--- config.mk ---
export PLATFORM = asap7
export DESIGN_NAME = cpu_ctrl_fsm
export DESIGN_NICKNAME = d
export VERILOG_FILES = /design/src/rtl/cpu_pkg.sv /design/src/rtl/cpu_ctrl_fsm.sv
export SDC_FILE = /design/constraint.sdc
export NUM_CORES = 1
export LEC_CHECK = 0
export ABC_CLOCK_PERIOD_IN_PS = 770
export BUFFER_PORTS_ARGS = -buffer_cell BUFx2_ASAP7_75t_R
export CELL_PAD_IN_SITES_DETAIL_PLACEMENT = 1
export CELL_PAD_IN_SITES_GLOBAL_PLACEMENT = 1
export CORE_MARGIN = 1.2
export CORE_UTILIZATION = 44
export CORNER = TC
export CTS_CLUSTER_SIZE = 14
export DETAILED_ROUTE_END_ITERATION = 10
export PLACE_DENSITY = 0.95
export SYNTH_ARGS = -nofsm -noshare
export SYNTH_HDL_FRONTEND = slang
export SYNTH_SLANG_ARGS = --single-unit
--- constraint.sdc ---
# times in ps, capacitances in fF
create_clock -name clk -period 770 [get_ports clk]
set_input_delay 192.5 -clock clk [delete_from_list [all_inputs] [get_ports clk]]
set_output_delay 192.5 -clock clk [all_outputs]
set_load 2 [all_outputs]
--- src/rtl/cpu_pkg.sv ---
// Shared definitions for the 8-bit core control unit: opcodes, FSM state
// encodings, instruction field positions and small decode helpers.
package cpu_pkg;

  // Opcodes, ir[15:13]; doubles as the ALU function code.
  localparam logic [2:0] OP_ADD  = 3'b000;
  localparam logic [2:0] OP_SUB  = 3'b001;
  localparam logic [2:0] OP_AND  = 3'b010;
  localparam logic [2:0] OP_OR   = 3'b011;
  localparam logic [2:0] OP_ADDI = 3'b100;
  localparam logic [2:0] OP_LW   = 3'b101;
  localparam logic [2:0] OP_SW   = 3'b110;
  localparam logic [2:0] OP_BEQ  = 3'b111;

  // Control FSM states.
  localparam logic [2:0] S_FETCH  = 3'd0;
  localparam logic [2:0] S_DECODE = 3'd1;
  localparam logic [2:0] S_EXEC   = 3'd2;
  localparam logic [2:0] S_MEM    = 3'd3;
  localparam logic [2:0] S_WB     = 3'd4;

  // Instruction field bit positions.
  localparam int OP_HI  = 15;
  localparam int OP_LO  = 13;
  localparam int RA_HI  = 12;
  localparam int RA_LO  = 10;
  localparam int RB_HI  = 9;
  localparam int RB_LO  = 7;
  localparam int RD_HI  = 6;
  localparam int RD_LO  = 4;
  localparam int IMM_HI = 6;

  // Opcodes with the MSB set use the immediate format.
  function automatic logic is_itype(input logic [2:0] op);
    return op[2];
  endfunction

  // addi, lw and sw feed the immediate into ALU operand B.
  function automatic logic uses_imm(input logic [2:0] op);
    return (op == OP_ADDI) || (op == OP_LW) || (op == OP_SW);
  endfunction

endpackage

--- src/rtl/cpu_ctrl_fsm.sv ---
// Multi-cycle control unit: fetches over the imem handshake, decodes the
// instruction register, sequences dmem accesses and owns the PC.
module cpu_ctrl_fsm
  import cpu_pkg::*;
#(
  parameter logic [7:0] RESET_PC = 8'h00
) (
  input  logic        clk,
  input  logic        rst,
  input  logic        run,
  output logic        imem_req,
  output logic [7:0]  imem_addr,
  input  logic        imem_ack,
  input  logic [15:0] imem_data,
  output logic [2:0]  rf_ra_addr,
  output logic [2:0]  rf_rb_addr,
  output logic [2:0]  rf_wr_addr,
  output logic        rf_we,
  output logic        wb_sel,
  output logic [2:0]  alufn,
  output logic        alu_b_sel,
  output logic [7:0]  imm_out,
  input  logic        alubeq,
  output logic        dmem_req,
  output logic        dmem_we,
  input  logic        dmem_ack,
  output logic        mdr_load,
  output logic        instr_done,
  output logic [7:0]  pc
);

  logic [2:0]  state_q, state_d;
  logic [7:0]  pc_q, pc_d;
  logic [15:0] ir_q, ir_d;
  logic        pend_q, pend_d;   // fetch request issued and not yet acked
  logic [2:0]  op_s;
  logic [7:0]  imm_s;
  logic        fetch_req_s;

  assign op_s  = ir_q[OP_HI:OP_LO];
  assign imm_s = {ir_q[IMM_HI], ir_q[IMM_HI:0]};

  // A pending fetch stays requested even if run drops before the ack.
  assign fetch_req_s = (state_q == S_FETCH) && (run || pend_q);

  assign imem_addr  = pc_q;
  assign pc         = pc_q;
  assign imm_out    = imm_s;
  assign rf_ra_addr = ir_q[RA_HI:RA_LO];
  assign rf_rb_addr = ir_q[RB_HI:RB_LO];
  assign rf_wr_addr = is_itype(op_s) ? ir_q[RB_HI:RB_LO] : ir_q[RD_HI:RD_LO];

  // State, PC, IR and fetch-pending registers; reset drops everything at once.
  always_ff @(posedge clk or posedge rst) begin
    if (rst) begin
      state_q <= S_FETCH;
      pc_q    <= RESET_PC;
      ir_q    <= 16'h0000;
      pend_q  <= 1'b0;
    end else begin
      state_q <= state_d;
      pc_q    <= pc_d;
      ir_q    <= ir_d;
      pend_q  <= pend_d;
    end
  end

  // Next-state, IR capture and PC update.
  always_comb begin
    state_d = state_q;
    pc_d    = pc_q;
    ir_d    = ir_q;
    pend_d  = 1'b0;
    case (state_q)
      S_FETCH: begin
        if (fetch_req_s && imem_ack) begin
          ir_d    = imem_data;
          state_d = S_DECODE;
        end else begin
          pend_d = fetch_req_s;
        end
      end
      S_DECODE: begin
        state_d = S_EXEC;
      end
      S_EXEC: begin
        if (op_s == OP_BEQ) begin
          pc_d    = pc_q + 8'd1 + (alubeq ? imm_s : 8'd0);
          state_d = S_FETCH;
        end else if ((op_s == OP_LW) || (op_s == OP_SW)) begin
          state_d = S_MEM;
        end else begin
          state_d = S_WB;
        end
      end
      S_MEM: begin
        if (dmem_ack) begin
          if (op_s == OP_SW) begin
            pc_d    = pc_q + 8'd1;
            state_d = S_FETCH;
          end else begin
            state_d = S_WB;
          end
        end else begin
          state_d = S_MEM;
        end
      end
      S_WB: begin
        pc_d    = pc_q + 8'd1;
        state_d = S_FETCH;
      end
      default: begin
        state_d = S_FETCH;
      end
    endcase
  end

  // Control outputs decoded from the current state; ALU controls are held
  // from EXEC through MEM/WB so the address and result stay stable.
  always_comb begin
    imem_req   = 1'b0;
    dmem_req   = 1'b0;
    dmem_we    = 1'b0;
    rf_we      = 1'b0;
    wb_sel     = 1'b0;
    mdr_load   = 1'b0;
    instr_done = 1'b0;
    alufn      = 3'b000;
    alu_b_sel  = 1'b0;
    case (state_q)
      S_FETCH: begin
        imem_req = fetch_req_s;
      end
      S_EXEC: begin
        alufn      = op_s;
        alu_b_sel  = uses_imm(op_s);
        instr_done = (op_s == OP_BEQ);
      end
      S_MEM: begin
        alufn      = op_s;
        alu_b_sel  = uses_imm(op_s);
        dmem_req   = 1'b1;
        dmem_we    = (op_s == OP_SW);
        mdr_load   = dmem_ack && (op_s == OP_LW);
        instr_done = dmem_ack && (op_s == OP_SW);
      end
      S_WB: begin
        alufn      = op_s;
        alu_b_sel  = uses_imm(op_s);
        rf_we      = 1'b1;
        wb_sel     = (op_s == OP_LW);
        instr_done = 1'b1;
      end
      default: begin
        imem_req = 1'b0;
      end
    endcase
  end

endmodule

==> reports/qor.txt, run 1 <==
Setup TNS: 0 ps
DP Wirelength: 541.2 µm
Slew margin rel.: 21.49%
Drt pass-1 iters: 3
Largest net degree at the start of global routing: 29
FF-to-FF Start: imem_addr[0]
CTS Sinks: 28
Syn. warnings: 1
Hold Path End: imem_addr[4]
Asr flop ratio synth: 100.0%
Top Layer Used: M5
Dpl cell area: 35.90 µm²
R2R cell count: 10
Filler cells: 515
RSZ-0062 raised after global routing: false
Die area: 116.3 µm²
Ratio of cells with drive above 1 in the final layout: 43.55%
Startpoint class of the critical path: flop
Critical Path RT: 578 ps
Routed wire length: 672 µm
Most common cell after layout, fill and taps aside: BUFx2
Worst-Margin Slew: 251.2 ps
Largest driver fanout on the critical path: 13
Most frequent cells in the layout: BUFx2, INVx1, OA21x2, DFFASRHQNx1, TIEHIx1
CTS tree: built
Pleak: 24.80 nW
Vias in the first global route: 2212
Detailed-route via count: 2272
Post-route clock period utilization: 73.68%
WL M3: 338 µm
GPL Wtd Cong: 0.5322
Max VDD drop: 2118 µV
PostCTS Resize Cnt: 0
DRT M2 WL: 240 µm
Ant. Diodes: 0
Top FF cell, synth: DFFASRHQNx1
Synth Area per Inst: 0.1242 µm²
DR DRC count: 0
Die H: 10.78 µm
CTS Hold Bufs: 0
Gr ovfl total: 0
Register area share after synthesis: 34.32%
Gate Count Post-Synth: 249
Ports: 66
Routed M4 length: 55 µm
Slew Viols, Final: 0
CTS Buf Count: 3
Fmax: 1.763 GHz
Die W: 10.78 µm
Final Instance Area: 36.19 µm²
CTS H-tree lvls: 1
Postcts setup bufs: 0
Fin crit period: 567.3 ps
Max clock buf depth: 2
Kind of critical path: reg2out
Layout Nets: 335
Worst Clk Skew: 6.100 ps
CP startpoint: state_q[2]
Synthesis-stage register bit count: 28
PwrDens: 10540 mW/mm²
Cell Area, Synth: 30.92 µm²
Hold Crit Depth: 2
Outcome: complete, no violations
Worst hold path class: reg2reg
Hold WS: 72.61 ps
Setup ws final: 202.7 ps
CORE AREA: 67.36 µm²
Layout area overhead: 17.02%
Clock latency on the worst-skew pair: 54 ps
DR WL/cell: 1.816 µm
Number of DRC markers after the initial detailed-route iteration: 40
Total GRT Usage: 7.229%
R2R setup slack: 333 ps
Clock root buffer: BUFx2
Post-synth cell types: 32
Final hold viol count: 0
Via/cell ratio: 6.141
Initial Utilization: 45.91%
Clk pin slew, worst setup/hold paths: 52 ps
Worst R2R End: imem_addr[6]
Utilization after layout: 53.72%
Min-delay src: imem_addr[4]
Endpoints failing setup: 0
First-pass GRT wire length: 1075 µm
Remaining antenna violation count after routing: 0
Critical path capture point type: primary output
PortBufs: 65
FP Rows: 30
Place WS: 227.6 ps
Critical path arrival: 375 ps
Maxcap violations: 0
## worst max-delay path, cell delays in order (launching register included)
cell and delay, ps:
DFFASRHQNx1 82, INVx1 32, OR3x1 38, INVx1 16, AND4x1 40, AOI22x1 48, INVx2 32, BUFx2 29
## registers in the layout, indices dropped and copies added, names as in the netlist
register   cells
state_q        3
pend_q         1
imem_addr      8
ir_q          16
## report_power, final
group / total, mW / switching (mW) / internal, mW
Sequential: 0.0957 / 0.0230 / 0.0727
Clock: 0.0186 / 0.0140 / 0.00466
Combinational: 0.267 / 0.128 / 0.139
Total: 0.381 / 0.165 / 0.216
## layer usage
layer	vias up	global-route usage [%]
M7	-	0
M6	0	0
M5	0	2.573
M4	39	2.162
M3	117	15.46
M2	1240	14.80
M1	876	-
## how the worst max path moves through the flow
stage / end / slack (ps) / depth (start not counted)
floorplan: imem_addr[6] / 241 / 11
global placement: imem_addr[6] / 233 / 11
detailed placement: imem_addr[6] / 228 / 11
CTS: instr_done / 202 / 7
global route: instr_done / 183 / 7
finish: instr_done / 203 / 7
## cells by family after synthesis
logic type               synth area share [%]
buffers and inverters                   14.00
AO/OA/AOI/OAI                           22.49
AND/OR/NAND/NOR                         18.06
flip-flops                              34.32
XOR/XNOR                                8.392
adder cells (fa/ha/maj)                 2.593
other                                  0.1414
## metrics by stage
stage                     total power [mW]  std cells
after floorplan                     0.3334        276
after global placement              0.3608        366
after detailed placement            0.3656        366
after CTS                           0.3837        370
after global routing                0.3981        370
final                               0.3813        370
## area by class of cell
cell class              instances  area (µm²)  area share, %
repair buffers                 65       4.739          13.09
inverters                      37       1.633          4.512
well taps                      60       1.750          4.835
clock inverters                 1     0.07290         0.2015
multi-input cells             148       15.94          44.04
flip-flops and latches         28       10.61          29.33
tie cells                      28       1.225          3.384
clock buffers                   3      0.2187         0.6044
## cell usage after synthesis, drive strengths merged, types with 2 or more instances
library cell   n  area (µm²)
OAI21          3      0.3499
DFFASRHQN     28       10.61
OA21          28       2.858
OR3            7      0.6124
NAND2         18       1.575
FA             2      0.4082
XNOR2         14       2.274
AND4           3      0.3062
INV           37       1.633
XOR2           2      0.3208
MAJ            3      0.3937
AO21          23       2.012
BUF           35       2.697
AND2          10      0.8748
OR2            2      0.1750
AND3           6      0.5249
OR5            2      0.2333
OA211          6      0.6998
NOR2           8      0.6998
OR4            3      0.3062
(Power assumes the default switching activity.)
==> run 2, diff against run 1 <==
- ABC_AREA: unset -> 1
- ABC_CLOCK_PERIOD_IN_PS: 770 -> 540
- CORE_UTILIZATION: 44 -> 41
- PLACE_DENSITY: 0.95 -> 0.92
- clock period: 770 -> 540 ps (I/O delays scaled with it)
==> reports/qor.txt, run 2 <==
Outcome: complete, no violations (unchanged)
DP Wirelength: 551 µm (was 541.2 µm)
DR DRC count: 0 (unchanged)
Via/cell ratio: 5.811 (was 6.141)
Final hold viol count: 0 (unchanged)
Gr ovfl total: 0 (unchanged)
Vias in the first global route: 2312 (was 2212)
Internal power: 0.2587 mW (was 0.2162 mW)
P_sw: 0.2460 mW (was 0.1651 mW)
Worst Clk Skew: 5.753 ps (was 6.100 ps)
Part of the power in registers: 25.5% (was 25.1%)
Grt M4 use: 3.553% (was 2.162%)
Die area: 124.7 µm² (was 116.3 µm²)
Register area share after synthesis: 33.69% (was 34.32%)
Max reg flops: 16 (unchanged)
FP Rows: 31 (was 30)
CP startpoint: state_q[2] (unchanged)
Top FF cell, synth: DFFASRHQNx1 (unchanged)
CTS H-tree lvls: 1 (unchanged)
Count leader, synth: INVx1 (unchanged)
Critical path capture point type: primary output (unchanged)
Hold WS: 66.26 ps (was 72.61 ps)
Ports: 66 (unchanged)
Pleak: 25.59 nW (was 24.80 nW)
Routed wire length: 668 µm (was 672 µm)
Critical path's slowest cell: DFFASRHQNx1 (unchanged)
Biggest register: ir_q (unchanged)
Max VDD drop: 2788 µV (was 2118 µV)
Maxcap violations: 0 (unchanged)
Switching share of power: 48.74% (was 43.29%)
Drt pass-1 iters: 3 (unchanged)
CP most frequent cell: NOR2x1 (was INVx1)
Number of DRC markers after the initial detailed-route iteration: 40 (unchanged)
Total power: 0.5048 mW (was 0.3813 mW)
PwrDens: 13520 mW/mm² (was 10540 mW/mm²)
Fmax: 2.045 GHz
Worst hold path class: reg2reg (unchanged)
Grt M2 use: 13.50% (was 14.80%)
Largest net degree at the start of global routing: 29 (unchanged)
Post-route clock period utilization: 90.54%
Clk pin slew, worst setup/hold paths: 52 ps (about the same)
Asr flop ratio synth: 100.0% (unchanged)
DR WL/cell: 1.708 µm (was 1.816 µm)
FF-to-FF Start: state_q[2] (was imem_addr[0])
Combinational Power Share: 69.2% (was 70.0%)
Post-synth top cells: INVx1, AO21x1, DFFASRHQNx1 (was INVx1, BUFx2, DFFASRHQNx1, OA21x2, AO21x1)
Startpoint class of the critical path: flop (unchanged)
Largest driver fanout on the critical path: 11 (was 13)
Yosys top cell area share: 33.69% (was 34.32%)
Filler cells: 558 (was 515)
Synth Area per Inst: 0.1203 µm² (was 0.1242 µm²)
Slew margin rel.: 24.05% (was 21.49%)
CTS Sinks: 28 (unchanged)
RSZ-0062 raised after global routing: false (unchanged)
GR peak layer: M3 (unchanged)
Ratio of cells with drive above 1 in the final layout: 32.83% (was 43.55%)
Cell taking the most area after synthesis: DFFASRHQNx1 (unchanged)
Slew Viols, Final: 0 (unchanged)
Max clock buf depth: 2 (unchanged)
Layout area overhead: 18.47% (was 17.02%)
Setup TNS: 0 ps (unchanged)
PortBufs: 65 (unchanged)
Die H: 11.17 µm (was 10.78 µm)
Die W: 11.17 µm (was 10.78 µm)
CP max stage delay: 75 ps (was 82 ps)
CTS tree: built (unchanged)
Clock root buffer: BUFx2 (unchanged)
Clock latency on the worst-skew pair: 54 ps (about the same)
Synth area leaders: DFFASRHQNx1, AO21x1, NOR2x1 (was DFFASRHQNx1, OA21x2, BUFx2)
Most common cell after layout, fill and taps aside: BUFx2 (unchanged)
Kind of critical path: reg2out (unchanged)
Worst-Margin Slew: 243.1 ps (was 251.2 ps)
Clk pwr share: 5.3% (was 4.9%)
Critical path arrival: 354 ps (was 375 ps)
Postcts setup bufs: 0 (unchanged)
Crit-path cells: INVx1 > NOR2x1 > AND2x4 > NOR2x1 > AND2x2 > NOR2x2 > BUFx2 (was INVx1 > OR3x1 > INVx1 > AND4x1 > AOI22x1 > INVx2 > BUFx2)
Most frequent cells in the layout: BUFx2, INVx1, AO21x1 (was BUFx2, INVx1, OA21x2, DFFASRHQNx1, TIEHIx1)
Critical Path RT: 405 ps (was 578 ps)
Detailed-route via count: 2272 (unchanged)
GPL Wtd Cong: 0.5490 (was 0.5322)
Fin crit period: 488.9 ps
Endpoints failing setup: 0 (unchanged)
Ant. Diodes: 0 (unchanged)
CORE AREA: 72.77 µm² (was 67.36 µm²)
Syn. warnings: 1 (unchanged)
CTS Hold Bufs: 0 (unchanged)
Layout Nets: 354 (was 335)
Cell Area, Synth: 31.51 µm² (was 30.92 µm²)
M3 usage: 13.79% (was 15.46%)
Min-delay src: imem_addr[5] (was imem_addr[4])
Remaining antenna violation count after routing: 0 (unchanged)
Initial Utilization: 43.30% (was 45.91%)
Gate Count Post-Synth: 262 (was 249)
CTS Buf Count: 3 (unchanged)
PostCTS Resize Cnt: 0 (unchanged)
Synthesis-stage register bit count: 28 (unchanged)
Post-synth cell types: 33 (was 32)
Total GRT Usage: 6.678% (was 7.229%)
First-pass GRT wire length: 1081 µm (was 1075 µm)
==> run 2: cell count changes in the layout (fill, tap and decap cells not counted), moves of 4 or more <==
cell	previous run	this run
OA211x2	6	1
NOR2x1	8	26
AND3x1	6	22
AOI21x1	1	10
OAI21x1	3	10
AO21x1	23	29
INVx1	36	40
OA21x2	28	6
INVx2	1	5
NAND2x1	18	10
XNOR2x2	12	1
==> run 2: power by group through the flow <==
stage               combinational, mW  clock, mW  sequential, mW
finish                          0.349     0.0266           0.129
global route                    0.368     0.0290           0.132
CTS                             0.353     0.0274           0.129
detailed placement              0.352          0           0.132
global placement                0.346          0           0.131
floorplan                       0.308          0           0.125
==> run 2: routing by layer <==
layer | wire, µm | part of all wire, % | up-vias
M1 | - | - | 908
M2 | 246 | 37 | 1217
M3 | 322 | 48 | 119
M4 | 76 | 11 | 28
M5 | 23 | 3.4 | 0
M6 | 0 | 0 | 0
M7 | 0 | 0 | -
==> run 2: path summary, 6_finish.rpt <==
path                                end  slack [ps]  cells past startpoint
max                          instr_done          51                      7
min                        imem_addr[5]          66                      1
max reg2reg                imem_addr[0]         186                      8
min reg2reg                imem_addr[5]          66                      1
max in group asynchronous       ir_q[4]         365                      2
min in group asynchronous    state_q[1]         132                      2
==> run 2: logic make-up (layout without fill, tap and decap cells) <==
family	after synthesis	count (layout)	synth area share [%]
flip-flops	28	28	33.69
buffers and inverters	75	115	13.79
AND/OR/NAND/NOR	86	86	26.75
XOR/XNOR	8	8	4.165
AO/OA/AOI/OAI	61	61	19.76
other	1	28	0.1388
adder cells (fa/ha/maj)	3	3	1.712
==> run 2: stage by stage <==
step | instances | area (µm²) | utilization [%] | setup WS, ps
finish | 391 | 37.32 | 51.29 | 51.06
global route | 391 | 37.32 | 51.29 | 34.29
CTS | 391 | 37.32 | 51.29 | 49.84
detailed placement | 387 | 37.03 | 50.89 | 120.1
global placement | 387 | 37.03 | 50.89 | 125.6
floorplan | 289 | 32.69 | - | 166.5
==> run 2: worst max-delay path: cells and delay by family, from the launching register on <==
family,cells,cell delay (ps)
AND/OR/NAND/NOR,5,169
flip-flops,1,75
buffers and inverters,2,52
==> run 2: cell type report <==
cell class              instances  area, µm²  share of cell area, %
multi-input cells             158      16.50                  44.22
flip-flops and latches         28      10.61                  28.44
clock buffers                   3     0.2187                 0.5859
tie cells                      28      1.225                  3.281
well taps                      62      1.808                  4.844
repair buffers                 65      4.739                  12.70
clock inverters                 1    0.07290                 0.1953
inverters                      46      2.143                  5.742
